==> config.mk <==
export PLATFORM = asap7
export DESIGN_NAME = ped_signal_ctl
export DESIGN_NICKNAME = d
export VERILOG_FILES = /design/src/rtl/ped_signal_ctl.sv
export SDC_FILE = /design/constraint.sdc
export NUM_CORES = 1
export LEC_CHECK = 0
export ABC_AREA = 1
export BUFFER_PORTS_ARGS = -buffer_cell BUFx4_ASAP7_75t_R
export CAP_MARGIN = 20
export CORE_MARGIN = 1
export CORE_UTILIZATION = 50
export CORNER = TC
export DETAILED_ROUTE_END_ITERATION = 6
export PLACE_DENSITY = 0.72
export SLEW_MARGIN = 10
export SYNTH_ARGS = -nofsm -noshare
export SYNTH_HDL_FRONTEND = slang
export SYNTH_SLANG_ARGS = --single-unit
export TNS_END_PERCENT = 30
==> constraint.sdc <==
# times in ps, capacitances in fF
create_clock -name clk -period 540 [get_ports clk]
set_input_delay 81 -clock clk [delete_from_list [all_inputs] [get_ports clk]]
set_output_delay 81 -clock clk [all_outputs]
set_load 5 [all_outputs]
==> src/rtl/ped_signal_ctl.sv <==
// Pedestrian crossing controller downstream of the intersection lamp controller.
// Two independent crosswalk FSMs (A across road A, B across road B) grant WALK
// and flashing DON'T-WALK only inside the red phase of the crossed road. A sticky
// fault latches on any illegal lamp pattern.
module ped_signal_ctl #(
    parameter int unsigned WALK_CYC  = 2,
    parameter int unsigned FLASH_CYC = 2
) (
    input  logic       clk,
    input  logic       reset,
    input  logic [5:0] TL,
    input  logic       btn_a,
    input  logic       btn_b,
    output logic [1:0] ped_a,
    output logic [1:0] ped_b,
    output logic [3:0] cnt_a,
    output logic [3:0] cnt_b,
    output logic       req_a,
    output logic       req_b,
    output logic       cut_a,
    output logic       cut_b,
    output logic       fault
);

    localparam int unsigned CW = 4;
    localparam int unsigned NX = 2;  // index 0 = crosswalk A, 1 = crosswalk B

    localparam logic [1:0] PED_DARK  = 2'b00;
    localparam logic [1:0] PED_DONT  = 2'b01;
    localparam logic [1:0] PED_WALK  = 2'b10;
    localparam logic [1:0] PED_FLASH = 2'b11;

    typedef enum logic [1:0] {
        ST_DONT  = 2'd0,
        ST_WALK  = 2'd1,
        ST_FLASH = 2'd2
    } xw_state_e;

    xw_state_e         st_q    [NX];
    xw_state_e         st_d    [NX];
    logic [CW-1:0]     tmr_q   [NX];
    logic [CW-1:0]     tmr_d   [NX];
    logic [CW-1:0]     disp_q  [NX];
    logic [CW-1:0]     disp_d  [NX];
    logic [1:0]        ped_q   [NX];
    logic [1:0]        ped_d   [NX];
    logic [NX-1:0]     req_q, req_d;
    logic [NX-1:0]     cut_q, cut_d;
    logic [NX-1:0]     prev_red_q;
    logic              fault_q, fault_d;

    logic [NX-1:0]     red_c;
    logic [NX-1:0]     red_start_c;
    logic [NX-1:0]     btn_c;
    logic              dark_c;
    logic              bad_c;

    function automatic logic onehot3(input logic [2:0] g);
        return (g == 3'b001) || (g == 3'b010) || (g == 3'b100);
    endfunction

    assign red_c       = {TL[2], TL[5]};
    assign btn_c       = {btn_b, btn_a};
    assign red_start_c = red_c & ~prev_red_q;
    assign dark_c      = (TL == 6'b000000);
    assign bad_c       = !dark_c &&
                         (!onehot3(TL[5:3]) || !onehot3(TL[2:0]) || (TL[3] && TL[0]));

    // Next-state and next-output computation for both crosswalks
    always_comb begin
        fault_d = fault_q | bad_c;
        req_d   = req_q;
        cut_d   = '0;
        for (int i = 0; i < NX; i++) begin
            st_d[i]   = st_q[i];
            tmr_d[i]  = tmr_q[i];
            ped_d[i]  = PED_DONT;
            disp_d[i] = '0;

            if (fault_d || dark_c) begin
                st_d[i]  = ST_DONT;
                tmr_d[i] = '0;
                req_d[i] = 1'b0;
            end else begin
                case (st_q[i])
                    ST_WALK: begin
                        if (!red_c[i]) begin
                            st_d[i]  = ST_DONT;
                            tmr_d[i] = '0;
                            cut_d[i] = 1'b1;
                        end else if (tmr_q[i] == '0) begin
                            st_d[i]  = ST_FLASH;
                            tmr_d[i] = CW'(FLASH_CYC - 1);
                        end else begin
                            tmr_d[i] = tmr_q[i] - CW'(1);
                        end
                    end
                    ST_FLASH: begin
                        if (!red_c[i]) begin
                            st_d[i]  = ST_DONT;
                            tmr_d[i] = '0;
                            cut_d[i] = 1'b1;
                        end else if (tmr_q[i] == '0) begin
                            st_d[i] = ST_DONT;
                        end else begin
                            tmr_d[i] = tmr_q[i] - CW'(1);
                        end
                    end
                    default: begin
                        st_d[i] = ST_DONT;
                        if (red_start_c[i] && (req_q[i] || btn_c[i])) begin
                            st_d[i]  = ST_WALK;
                            tmr_d[i] = CW'(WALK_CYC - 1);
                            req_d[i] = 1'b0;
                        end else begin
                            req_d[i] = req_q[i] | btn_c[i];
                        end
                    end
                endcase
            end

            if (fault_d) begin
                ped_d[i] = PED_DONT;
            end else if (dark_c) begin
                ped_d[i] = PED_DARK;
            end else begin
                case (st_d[i])
                    ST_WALK:  ped_d[i] = PED_WALK;
                    ST_FLASH: begin
                        ped_d[i]  = PED_FLASH;
                        disp_d[i] = tmr_d[i] + CW'(1);
                    end
                    default:  ped_d[i] = PED_DONT;
                endcase
            end
        end
    end

    // State and output registers with synchronous reset
    always_ff @(posedge clk) begin
        if (reset) begin
            for (int i = 0; i < NX; i++) begin
                st_q[i]   <= ST_DONT;
                tmr_q[i]  <= '0;
                disp_q[i] <= '0;
                ped_q[i]  <= PED_DARK;
            end
            req_q      <= '0;
            cut_q      <= '0;
            prev_red_q <= '0;
            fault_q    <= 1'b0;
        end else begin
            for (int i = 0; i < NX; i++) begin
                st_q[i]   <= st_d[i];
                tmr_q[i]  <= tmr_d[i];
                disp_q[i] <= disp_d[i];
                ped_q[i]  <= ped_d[i];
            end
            req_q      <= req_d;
            cut_q      <= cut_d;
            prev_red_q <= red_c;
            fault_q    <= fault_d;
        end
    end

    assign ped_a = ped_q[0];
    assign ped_b = ped_q[1];
    assign cnt_a = disp_q[0];
    assign cnt_b = disp_q[1];
    assign req_a = req_q[0];
    assign req_b = req_q[1];
    assign cut_a = cut_q[0];
    assign cut_b = cut_q[1];
    assign fault = fault_q;

endmodule

==> metrics.md, run 1 <==
| Metric | Value |
|---|---|
| Slew Viols, Final | `0` |
| Reg2Reg Depth | `11` |
| Tcrit/Tclk final | `0.527` |
| # H-tree levels | `2` |
| Gr ovfl total | `0` |
| Setup Skew | `~4.5 ps` |
| Post-Synthesis Cells | `223` |
| Top FF cell, synth | `DFFHQNx1` |
| Hold depth | `2` |
| Antenna Violating Nets Remaining | `0` |
| Final min period | `285 ps` |
| CP Buf/Inv Count | `1` |
| IO Count | `27` |
| Placer Congestion | `0.516` |
| Final Setup Violations | `0` |
| Setup Fix Bufs, Post-CTS | `0` |
| Syn avg cell area | `0.119 um2` |
| Crit-path max FO | `4` |
| Cts bufs inserted | `5` |
| Placed Area | `30.2 um2` |
| Post-CTS sizing | `0` |
| Synth top cells by count | `INVx1, DFFHQNx1, NOR2x1` |
| Design Power | `0.119 mW` |
| Synth area leaders | `DFFHQNx1, NOR2x1, INVx1` |
| Seq cells post-synth | `31` |
| CP arrival | `325 ps` |
| CTS tree | `built` |
| Num rows | `26` |
| Yosys Warn Count | `1` |
| Ratio of cells with drive above 1 in the final layout | `0.288` |
| Outcome | `finished, final reports clean` |
| P_leak | `around 28 nW` |
| Ant. Diodes | `0` |
| Worst setup SP type | `register` |
| WL final | `362 um` |
| Worst r2r src | `tmr_q[0][4]` |
| DRT iter0 DRCs | `29` |
| Drc violations | `0` |
| Synth cell types | `30` |
| Wire per inst | `about 1.2 um` |
| Sequential area share after synthesis | `0.340` |
| Synth async-reset ratio | `0` |
| Area of the multi-input gates | `~15 um2` |
| Largest net degree at the start of global routing | `12` |
| Worst slew pin tran | `approximately 67 ps` |
| Setup CP Type | `register to register` |
| P per Cell Area | `3870 nW/um2` |
| Vias in the first global route | `about 1500` |
| Design area | `30.7 um2` |
| Area share of the largest cell type after synthesis | `0.340` |
| Max VDD drop | `0.785 mV` |
| HPWL after detailed placement | `slightly above 300 um` |
| Most frequent CP cell | `NAND2x1` |
| Net Count, Synth | `roughly 230` |
| Reg-to-reg slack, setup | `roughly 260 ps` |
| Relative max-transition margin | `0.789` |
| DIE AREA | `86.3 um2` |
| CP peak stage delay | `74 ps` |
| Layout area overhead | `15.4%` |
| Fill cell count | `290` |
| Most common cell in the netlist | `INVx1` |
| PortBufs | `26` |
| DRT Pass-1 Iters | `2` |
| Core area | `50.8 um2` |
| Via count | `1603` |
| Family with the most delay on the worst path | `simple AND/OR/NAND/NOR gates` |
| First-pass GRT wire length | `614 um` |
| Clock root buffer master | `BUFx2` |
| Initial Util | `0.523` |
| Max-cap viol count | `0` |
| Worst Hold End | `prev_red_q[0]` |
| CTS sink cnt | `31` |
| CP max-delay cell | `DFFHQNx1` |
| Worst-Skew Late Latency | `about 50 ps` |
| Min-delay worst type | `input pin to register` |
| Clk buf depth | `2` |
| FF+latch area | `9.04 um2` |
| Synth area leader | `DFFHQNx1` |
| WP data required | `580 ps` |
| GRT Total Usage | `0.0560` |
| Worst R2R End | `disp_q[0][6]` |
| Die extent in x | `9.29 um` |
| Max frequency | `3510 MHz` |
| Hold_sp | `reset` |
| Worst setup EP type | `register` |
| Die Span Y | `9.29 um` |
| Cts hold-fix bufs | `0` |
| Vias per cell | `5.31` |
| Setup TNS | `0 ps` |
| Final hold vios | `0` |
| Unrepaired setup endpoints after global routing | `false` |
| Net count, final | `about 260` |
| Post-synth design cell area | `around 27 um2` |
| Worst-path clk slew | `28 ps` |
| CP Cell Sequence | `NAND2x1 -> NOR2x1 -> NAND2x1 -> INVx1 -> NOR2x1 -> NAND2x1 -> OAI21x1 -> NAND2x2 -> NOR2x2 -> AND2x2 -> NOR2x2` |
[sequential cells by signal (all words and copies together), names as in the netlist]
signal      count
disp_q          8
st_q            4
cut_q           2
ped_q           4
tmr_q           8
fault           1
prev_red_q      2
req_q           2
[power breakdown]
group	total, mW	switching, mW	internal, mW
combinational	0.0177	0.0109	0.00680
clock	0.0319	0.0206	0.0113
sequential	0.0691	0.000664	0.0684
[final cells by class]
class / count / share of cell area
multi-input combinational: 134 / 0.476
sequential: 31 / 0.295
timing repair buffer: 26 / 0.0865
inverter: 53 / 0.0785
tap: 52 / 0.0495
clock buffer: 6 / 0.0143
[layout by cell type (no fill, tap or decap), types with 5 or more instances in the layout]
cell type  synthesis  layout
OAI21x1            9       9
NOR2x2             6       6
AND2x2             8       8
OA21x2             5       5
NAND2x1           23      23
AND3x1             5       5
BUFx4              0      26
AOI21x1           13      13
AO21x1             9       9
NOR2x1            28      28
DFFHQNx1          31      31
INVx1             48      48
BUFx2              2       6
[worst max path at each step]
stage	from	endpoint	cells past startpoint
3_5_place_dp	TL[5]	disp_q[0][6]	10
3_3_place_gp	TL[5]	disp_q[0][6]	10
2_1_floorplan	TL[5]	disp_q[0][6]	10
6_report	tmr_q[0][4]	disp_q[0][6]	11
4_1_cts	tmr_q[0][4]	disp_q[0][6]	11
5_1_grt	tmr_q[0][4]	disp_q[0][6]	11
[through the flow]
step / utilization / cells / worst slack [ps] / hold slack, ps
2_1_floorplan: - / 223 / 237 / 71.9
3_3_place_gp: 0.595 / 296 / 219 / 74.9
3_5_place_dp: 0.595 / 296 / 216 / 75.7
4_1_cts: 0.604 / 302 / 255 / 60.8
5_1_grt: 0.604 / 302 / 244 / 59.7
6_report: 0.604 / 302 / 255 / 60.8
[worst register-to-register path, delay by kind of cell (launching register included)]
family	cells	stage delay, ps
buf+inv	1	16
flops	1	74
compound gates	1	20
simple gates	9	166
[cell families (layout without fill, tap and decap cells)]
logic type | count (synthesis) | count (layout) | synth area share
XOR/XNOR | 6 | 6 | 0.0362
AND/OR/NAND/NOR | 87 | 87 | 0.343
AO/OA/AOI/OAI | 41 | 41 | 0.171
buffers and inverters | 58 | 85 | 0.110
flip-flops | 31 | 31 | 0.340
[layer usage]
metal | global-route usage | routed length [um]
M6 | 0 | 0
M5 | 0.0250 | 13
M3 | 0.101 | 160
M7 | 0 | 0
M4 | 0.0258 | 36
M2 | 0.124 | 151
(Power assumes the default switching activity.)
==> run 2, diff against run 1 <==
Settings changed: ABC_AREA 1 to 0, PLACE_DENSITY 0.72 to 0.75.
Clock period 540 ps to 255 ps, I/O delays scaled along.
==> run 2 against run 1 <==
Compared with the run above:
- die area fell by 4.8%
- hold slack got worse by 45 ps
- first-iteration DRC count fell by 28%
- highest routed layer unchanged
- fmax rose by 14%
- setup slack got worse by 250 ps
- synthesized cell count fell by 11%
- via count rose by 12%
- combinational power rose by 140%
- sequential share of layout area fell by 1.4 points
==> metrics.md, run 2 <==
| Metric | Value |
|---|---|
| PortBufs | `26 (unchanged)` |
| Wire per inst | `1.35 um (+13%)` |
| CTS sink cnt | `31 (unchanged)` |
| Syn avg cell area | `0.126 um2 (+5.8%)` |
| Crit-path max FO | `3 (-1)` |
| Setup CP Type | `register to register` |
| Outcome | `finished, final reports clean` |
| CP max-delay cell | `DFFHQNx1` |
| Gr ovfl total | `0 (unchanged)` |
| Relative max-transition margin | `0.855 (+0.0660)` |
| Family with the most delay on the worst path | `flip-flops` |
| Most common cell in the netlist | `INVx1` |
| Top FF cell, synth | `DFFHQNx1` |
| Antenna Violating Nets Remaining | `0 (unchanged)` |
| Worst-Skew Late Latency | `52 ps (+2 ps)` |
| Most frequent cells in the layout | `INVx1, DFFHQNx1, BUFx3` |
| Compound-Gate Fraction of Synth Area | `0.199 (+0.0280)` |
| Worst-path clk slew | `33 ps (+5 ps)` |
| CP arrival | `292 ps (-33 ps)` |
| DRT Pass-1 Iters | `2 (unchanged)` |
| CP Cell Sequence | `BUFx3 -> OR3x1 -> AO21x1 -> AO22x2 -> XNOR2x2 -> AND2x2` |
| IO Count | `27 (unchanged)` |
| HPWL after detailed placement | `346 um (+13%)` |
| Drc violations | `0 (unchanged)` |
| Die Span Y | `9.07 um (-2.4%)` |
| Regs by FF count | `disp_q x8, tmr_q x8` |
| Vias in the first global route | `1696 (+13%)` |
| Cts bufs inserted | `5 (unchanged)` |
| Synth top cells by count | `INVx1, DFFHQNx1, AO21x1` |
| Vias per cell | `5.83 (+9.9%)` |
| Placer Congestion | `0.495 (-4.1%)` |
| Fill cell count | `260 (-10%)` |
| P_leak | `34.9 nW (+26%)` |
| P per Cell Area | `8820 nW/um2 (+130%)` |
| Initial Util | `0.527 (+0.00353)` |
| GRT Total Usage | `0.0694 (+0.0134)` |
| Worst setup SP type | `register` |
| Slew Viols, Final | `0 (unchanged)` |
| Yosys Warn Count | `1 (unchanged)` |
| Final hold vios | `0 (unchanged)` |
| Max-cap viol count | `0 (unchanged)` |
| WL final | `416 um (+15%)` |
| Num rows | `25 (-3.8%)` |
| Via count | `1797 (+12%)` |
| CP peak stage delay | `65 ps (-9 ps)` |
| CP Buf/Inv Count | `1 (unchanged)` |
| Synth cell types | `31 (+3.3%)` |
| Net Count, Synth | `208 (-11%)` |
| Core area | `47.4 um2 (-6.7%)` |
| Setup TNS | `0 ps (unchanged)` |
| Final Setup Violations | `0 (unchanged)` |
| Ant. Diodes | `0 (unchanged)` |
| Die extent in x | `9.07 um (-2.4%)` |
| WP data required | `296 ps (-284 ps)` |
| Post-Synthesis Cells | `198 (-11%)` |
| Clock root buffer master | `BUFx2` |
| Commonest non-fill, non-tap cell in the layout | `INVx1` |
| Post-synth design cell area | `25.0 um2 (-6.1%)` |
| First-pass GRT wire length | `707 um (+15%)` |
| Layout area overhead | `29.1%` |
| Clk buf depth | `2 (unchanged)` |
| Simple-gate share of the synthesized area | `0.298 (-0.0449)` |
| Sequential area share after synthesis | `0.362 (+0.0221)` |
| Area share of the largest cell type after synthesis | `0.362 (+0.0221)` |
| Max frequency | `3990 MHz (+14%)` |
| Setup Skew | `5.62 ps (+1.14 ps)` |
| DRT iter0 DRCs | `21 (-28%)` |
| # H-tree levels | `2 (unchanged)` |
| Adder-Cell Fraction of Synth Area | `0 (unchanged)` |
| Tcrit/Tclk final | `0.982 (+0.455)` |
| Worst setup EP type | `register` |
| Synth area leader | `DFFHQNx1` |
| Unrepaired setup endpoints after global routing | `false` |
| Synth async-reset ratio | `0 (unchanged)` |
| Synth area leaders | `DFFHQNx1, INVx1, AO21x1` |
| Max VDD drop | `2.04 mV (+160%)` |
| CTS tree | `built` |
| Largest family of logic cells by synthesized area | `simple AND/OR/NAND/NOR gates` |
| DIE AREA | `82.2 um2 (-4.8%)` |
| Largest net degree at the start of global routing | `11 (-1)` |
| Worst slew pin tran | `46.3 ps (-21.1 ps)` |
| Min-delay worst type | `input pin to register` |
| Final min period | `250 ps (-34.1 ps)` |
| Ratio of cells with drive above 1 in the final layout | `0.442 (+0.154)` |
| Finished Core Util | `0.680 (+0.0767)` |
| Net count, final | `267 (+2.3%)` |
| Post-synthesis xor/xnor area fraction | `0.0450 (+0.00877)` |
| Seq cells post-synth | `31 (unchanged)` |
## run 2: worst paths after layout
kind | start | endpoint | slack (ps) | cells past startpoint
max | st_q[0][1] | disp_q[0][2] | 5 | 6
min | reset | fault | 16 | 3
min reg2reg | prev_red_q[0] | req_q[0] | 74 | 2
max reg2reg | st_q[0][1] | disp_q[0][2] | 5 | 6
## run 2: through the flow
step	setup WS, ps	instances	power (mW)	area [um2]	hold slack, ps
after floorplan	-0.472	198	0.179	25.2	36.4
after global routing	0.0640	308	0.292	32.2	13.9
final	4.54	308	0.284	32.2	16.3
after global placement	-10.6	298	0.194	31.3	61.9
after CTS	5.85	306	0.285	32.1	0.649
after detailed placement	-12.3	298	0.194	31.3	62.2
## run 2: power by group
group | switching (mW) | internal (mW) | total [mW]
registers | 0.00101 | 0.144 | 0.145
logic | 0.0203 | 0.0220 | 0.0423
clock network | 0.0517 | 0.0450 | 0.0967
total | 0.0730 | 0.211 | 0.284
## run 2: tightest hold or removal path, delay by kind of cell
family	cells	cell delay, ps
buffers and inverters	2	36
AND/OR/NAND/NOR	1	11
## run 2: repair_timing
action,4_1_cts,5_1_grt
hold buffers,0,1
resized for setup,1,0
hold endpoints to repair,0,1
endpoints found under the setup margin,1,2
setup buffers,0,1
## run 2: cells by family (layout without fill, tap and decap cells)
group           after synthesis  in the layout
xor+xnor                      7              7
simple gates                 73             73
compound gates               45             45
flops                        31             31
buf+inv                      42            102
## run 2: routing by layer
layer	vias to the layer above	track usage	share of wire	wire length, um
M1	772	-	-	-
M4	16	0.0259	0.091	38
M5	0	0.0233	0.029	12
M2	933	0.153	0.41	172
M3	76	0.136	0.46	192
M6	0	0	0	0
M7	-	0	0	0
## run 2: layout make-up
class                      instances  area [um2]  share of cell area
clock inverter                     1      0.0729             0.00226
tap                               50        1.46              0.0452
inverter                          33        1.44              0.0448
timing repair buffer              61        5.93               0.184
clock buffer                       7       0.685              0.0213
multi-input combinational        125        13.6               0.422
sequential                        31        9.04               0.280
==> run 3, diff against run 2 <==
Settings changed: GPL_TIMING_DRIVEN set to 0, PLACE_DENSITY 0.75 to 0.72.
Clock period 255 ps to 320 ps, I/O delays scaled along.
==> run 3 against run 2 <==
Compared with the run above:
- global-route usage hardly changed
- die area stayed put
- critical path depth stayed put
- non-clock buffer count is 27 lower
==> metrics.md, run 3 (synthesis results as in run 2) <==
| Metric | Value |
|---|---|
| Outcome | `finished, final reports clean` |
| Net count, final | `240 (-10%)` |
| Setup Fix Bufs, Post-CTS | `0 (unchanged)` |
| CTS sink cnt | `31 (unchanged)` |
| WL final | `420 um (+0.96%)` |
| DIE AREA | `82.2 um2 (unchanged)` |
| CP Cell Sequence | `XOR2x2 -> NAND2x1 -> AO21x1 -> AO22x1 -> OR3x1 -> AND3x4` |
| Vias in the first global route | `1613 (-4.9%)` |
| Ratio of cells with drive above 1 in the final layout | `0.364 (-0.0782)` |
| Power share of the combinational group | `0.136 (-0.013)` |
| Relative max-transition margin | `0.824 (-0.0310)` |
| Worst setup EP type | `register` |
| DRT Pass-1 Iters | `2 (unchanged)` |
| Final hold vios | `0 (unchanged)` |
| Vias per cell | `5.96 (+2.1%)` |
| Max frequency | `3560 MHz (-11%)` |
| First-pass GRT wire length | `701 um (-0.85%)` |
| Final Instance Count excl. Fillers | `281 (-8.8%)` |
| Final min period | `281 ps (+30.4 ps)` |
| PortBufs | `25 (-3.8%)` |
| Placed cell count | `273 (-8.4%)` |
| Max-cap viol count | `0 (unchanged)` |
| Switch Pwr | `0.0542 mW (-26%)` |
| Final Setup Violations | `0 (unchanged)` |
| IO Count | `27 (unchanged)` |
| GRT Total Usage | `0.0690 (-0.000490)` |
| Cts bufs inserted | `5 (unchanged)` |
| P_leak | `29.8 nW (-14%)` |
| Setup Skew | `4.38 ps (-1.23 ps)` |
| Gr ovfl total | `0 (unchanged)` |
| Crit-path max FO | `9 (+6)` |
| Most frequent cells in the layout | `INVx1, DFFHQNx1, BUFx4` |
| Net Sw Frac | `0.254 (-0.00262)` |
| CP peak stage delay | `75 ps (+10 ps)` |
| Wire per inst | `1.49 um (+11%)` |
| Worst setup SP type | `register` |
| Worst slew pin tran | `56.2 ps (+9.92 ps)` |
| Num rows | `25 (unchanged)` |
| Fill cell count | `273 (+5.0%)` |
| P per Cell Area | `7200 nW/um2 (-18%)` |
| CP max-delay cell | `DFFHQNx1` |
| Setup TNS | `0 ps (unchanged)` |
| Worst-path clk slew | `30 ps (-2 ps)` |
| Core area | `47.4 um2 (unchanged)` |
| Max VDD drop | `1.58 mV (-22%)` |
| Unrepaired setup endpoints after global routing | `false` |
| Layout area overhead | `18.7%` |
| Family with the most delay on the worst path | `simple AND/OR/NAND/NOR gates` |
| CP Buf/Inv Count | `0 (-1)` |
| Die extent in x | `9.07 um (unchanged)` |
| Regs by FF count | `disp_q x8, tmr_q x8` |
| Clock power share | `0.320 (-0.020)` |
| Die Span Y | `9.07 um (unchanged)` |
| Flop pwr share | `0.544 (+0.033)` |
| Slew Viols, Final | `0 (unchanged)` |
| Cts hold-fix bufs | `0 (unchanged)` |
| Clock root buffer master | `BUFx2` |
| Setup CP Type | `register to register` |
| CP arrival | `332 ps (+40 ps)` |
| Tcrit/Tclk final | `0.878 (-0.105)` |
| CTS tree | `built` |
| Largest net degree at the start of global routing | `11 (unchanged)` |
| Via count | `1674 (-6.8%)` |
| Placer Congestion | `0.489 (-1.2%)` |
| Initial Util | `0.527 (unchanged)` |
| Post-CTS sizing | `0 (-1)` |
| Drc violations | `0 (unchanged)` |
| Antenna Violating Nets Remaining | `0 (unchanged)` |
| Ant. Diodes | `0 (unchanged)` |
| HPWL after detailed placement | `342 um (-1.1%)` |
| Worst-Skew Late Latency | `51 ps (about the same)` |
| Min-delay worst type | `input pin to register` |
| Clk buf depth | `2 (unchanged)` |
| Internal Power | `0.159 mW (-25%)` |
| # H-tree levels | `2 (unchanged)` |
| DRT iter0 DRCs | `18 (-14%)` |
| Commonest non-fill, non-tap cell in the layout | `INVx1` |
| WP data required | `371 ps (+75 ps)` |
[run 3: worst paths after layout]
check	startpoint	end	slack, ps	depth (start not counted)
worst max-delay path	st_q[0][3]	disp_q[0][6]	39	6
worst min-delay path	reset	fault	14	2
worst max register to register	st_q[0][3]	disp_q[0][6]	39	6
worst min register to register	tmr_q[0][7]	tmr_q[0][7]	75	2
[run 3: routing by layer]
metal  vias to the layer above  global-route usage  wire, um
M4                          12              0.0367        44
M5                           0              0.0173         9
M3                          84               0.136       199
M6                           0                   0         0
M1                         718                   -         -
M2                         860               0.146       166
M7                           -                   0         0
[run 3: per-stage QoR]
stage	utilization	hold slack [ps]	area (um2)	power, mW	worst slack (ps)
floorplan	-	46.2	25.0	0.142	54.0
global placement	0.611	72.8	29.0	0.149	27.3
detailed placement	0.611	72.6	29.0	0.150	23.0
CTS	0.626	13.4	29.6	0.214	41.2
global route	0.626	11.2	29.6	0.219	33.7
finish	0.626	14.1	29.6	0.213	39.2
[run 3: layout make-up]
cell class,count,area [um2],share of cell area
multi-input cells,125,13.5,0.456
flip-flops and latches,31,9.04,0.305
repair buffers,25,2.55,0.0861
well taps,50,1.46,0.0492
inverters,33,1.44,0.0487
plain buffers,9,0.962,0.0325
clock buffers,8,0.671,0.0226
[run 3: power by group through the flow]
stage | combinational, mW | clock [mW] | sequential (mW)
2_1_floorplan | 0.0213 | 0 | 0.121
4_1_cts | 0.0290 | 0.0695 | 0.116
3_5_place_dp | 0.0290 | 0 | 0.121
3_3_place_gp | 0.0285 | 0 | 0.121
5_1_grt | 0.0302 | 0.0732 | 0.116
6_report | 0.0290 | 0.0683 | 0.116
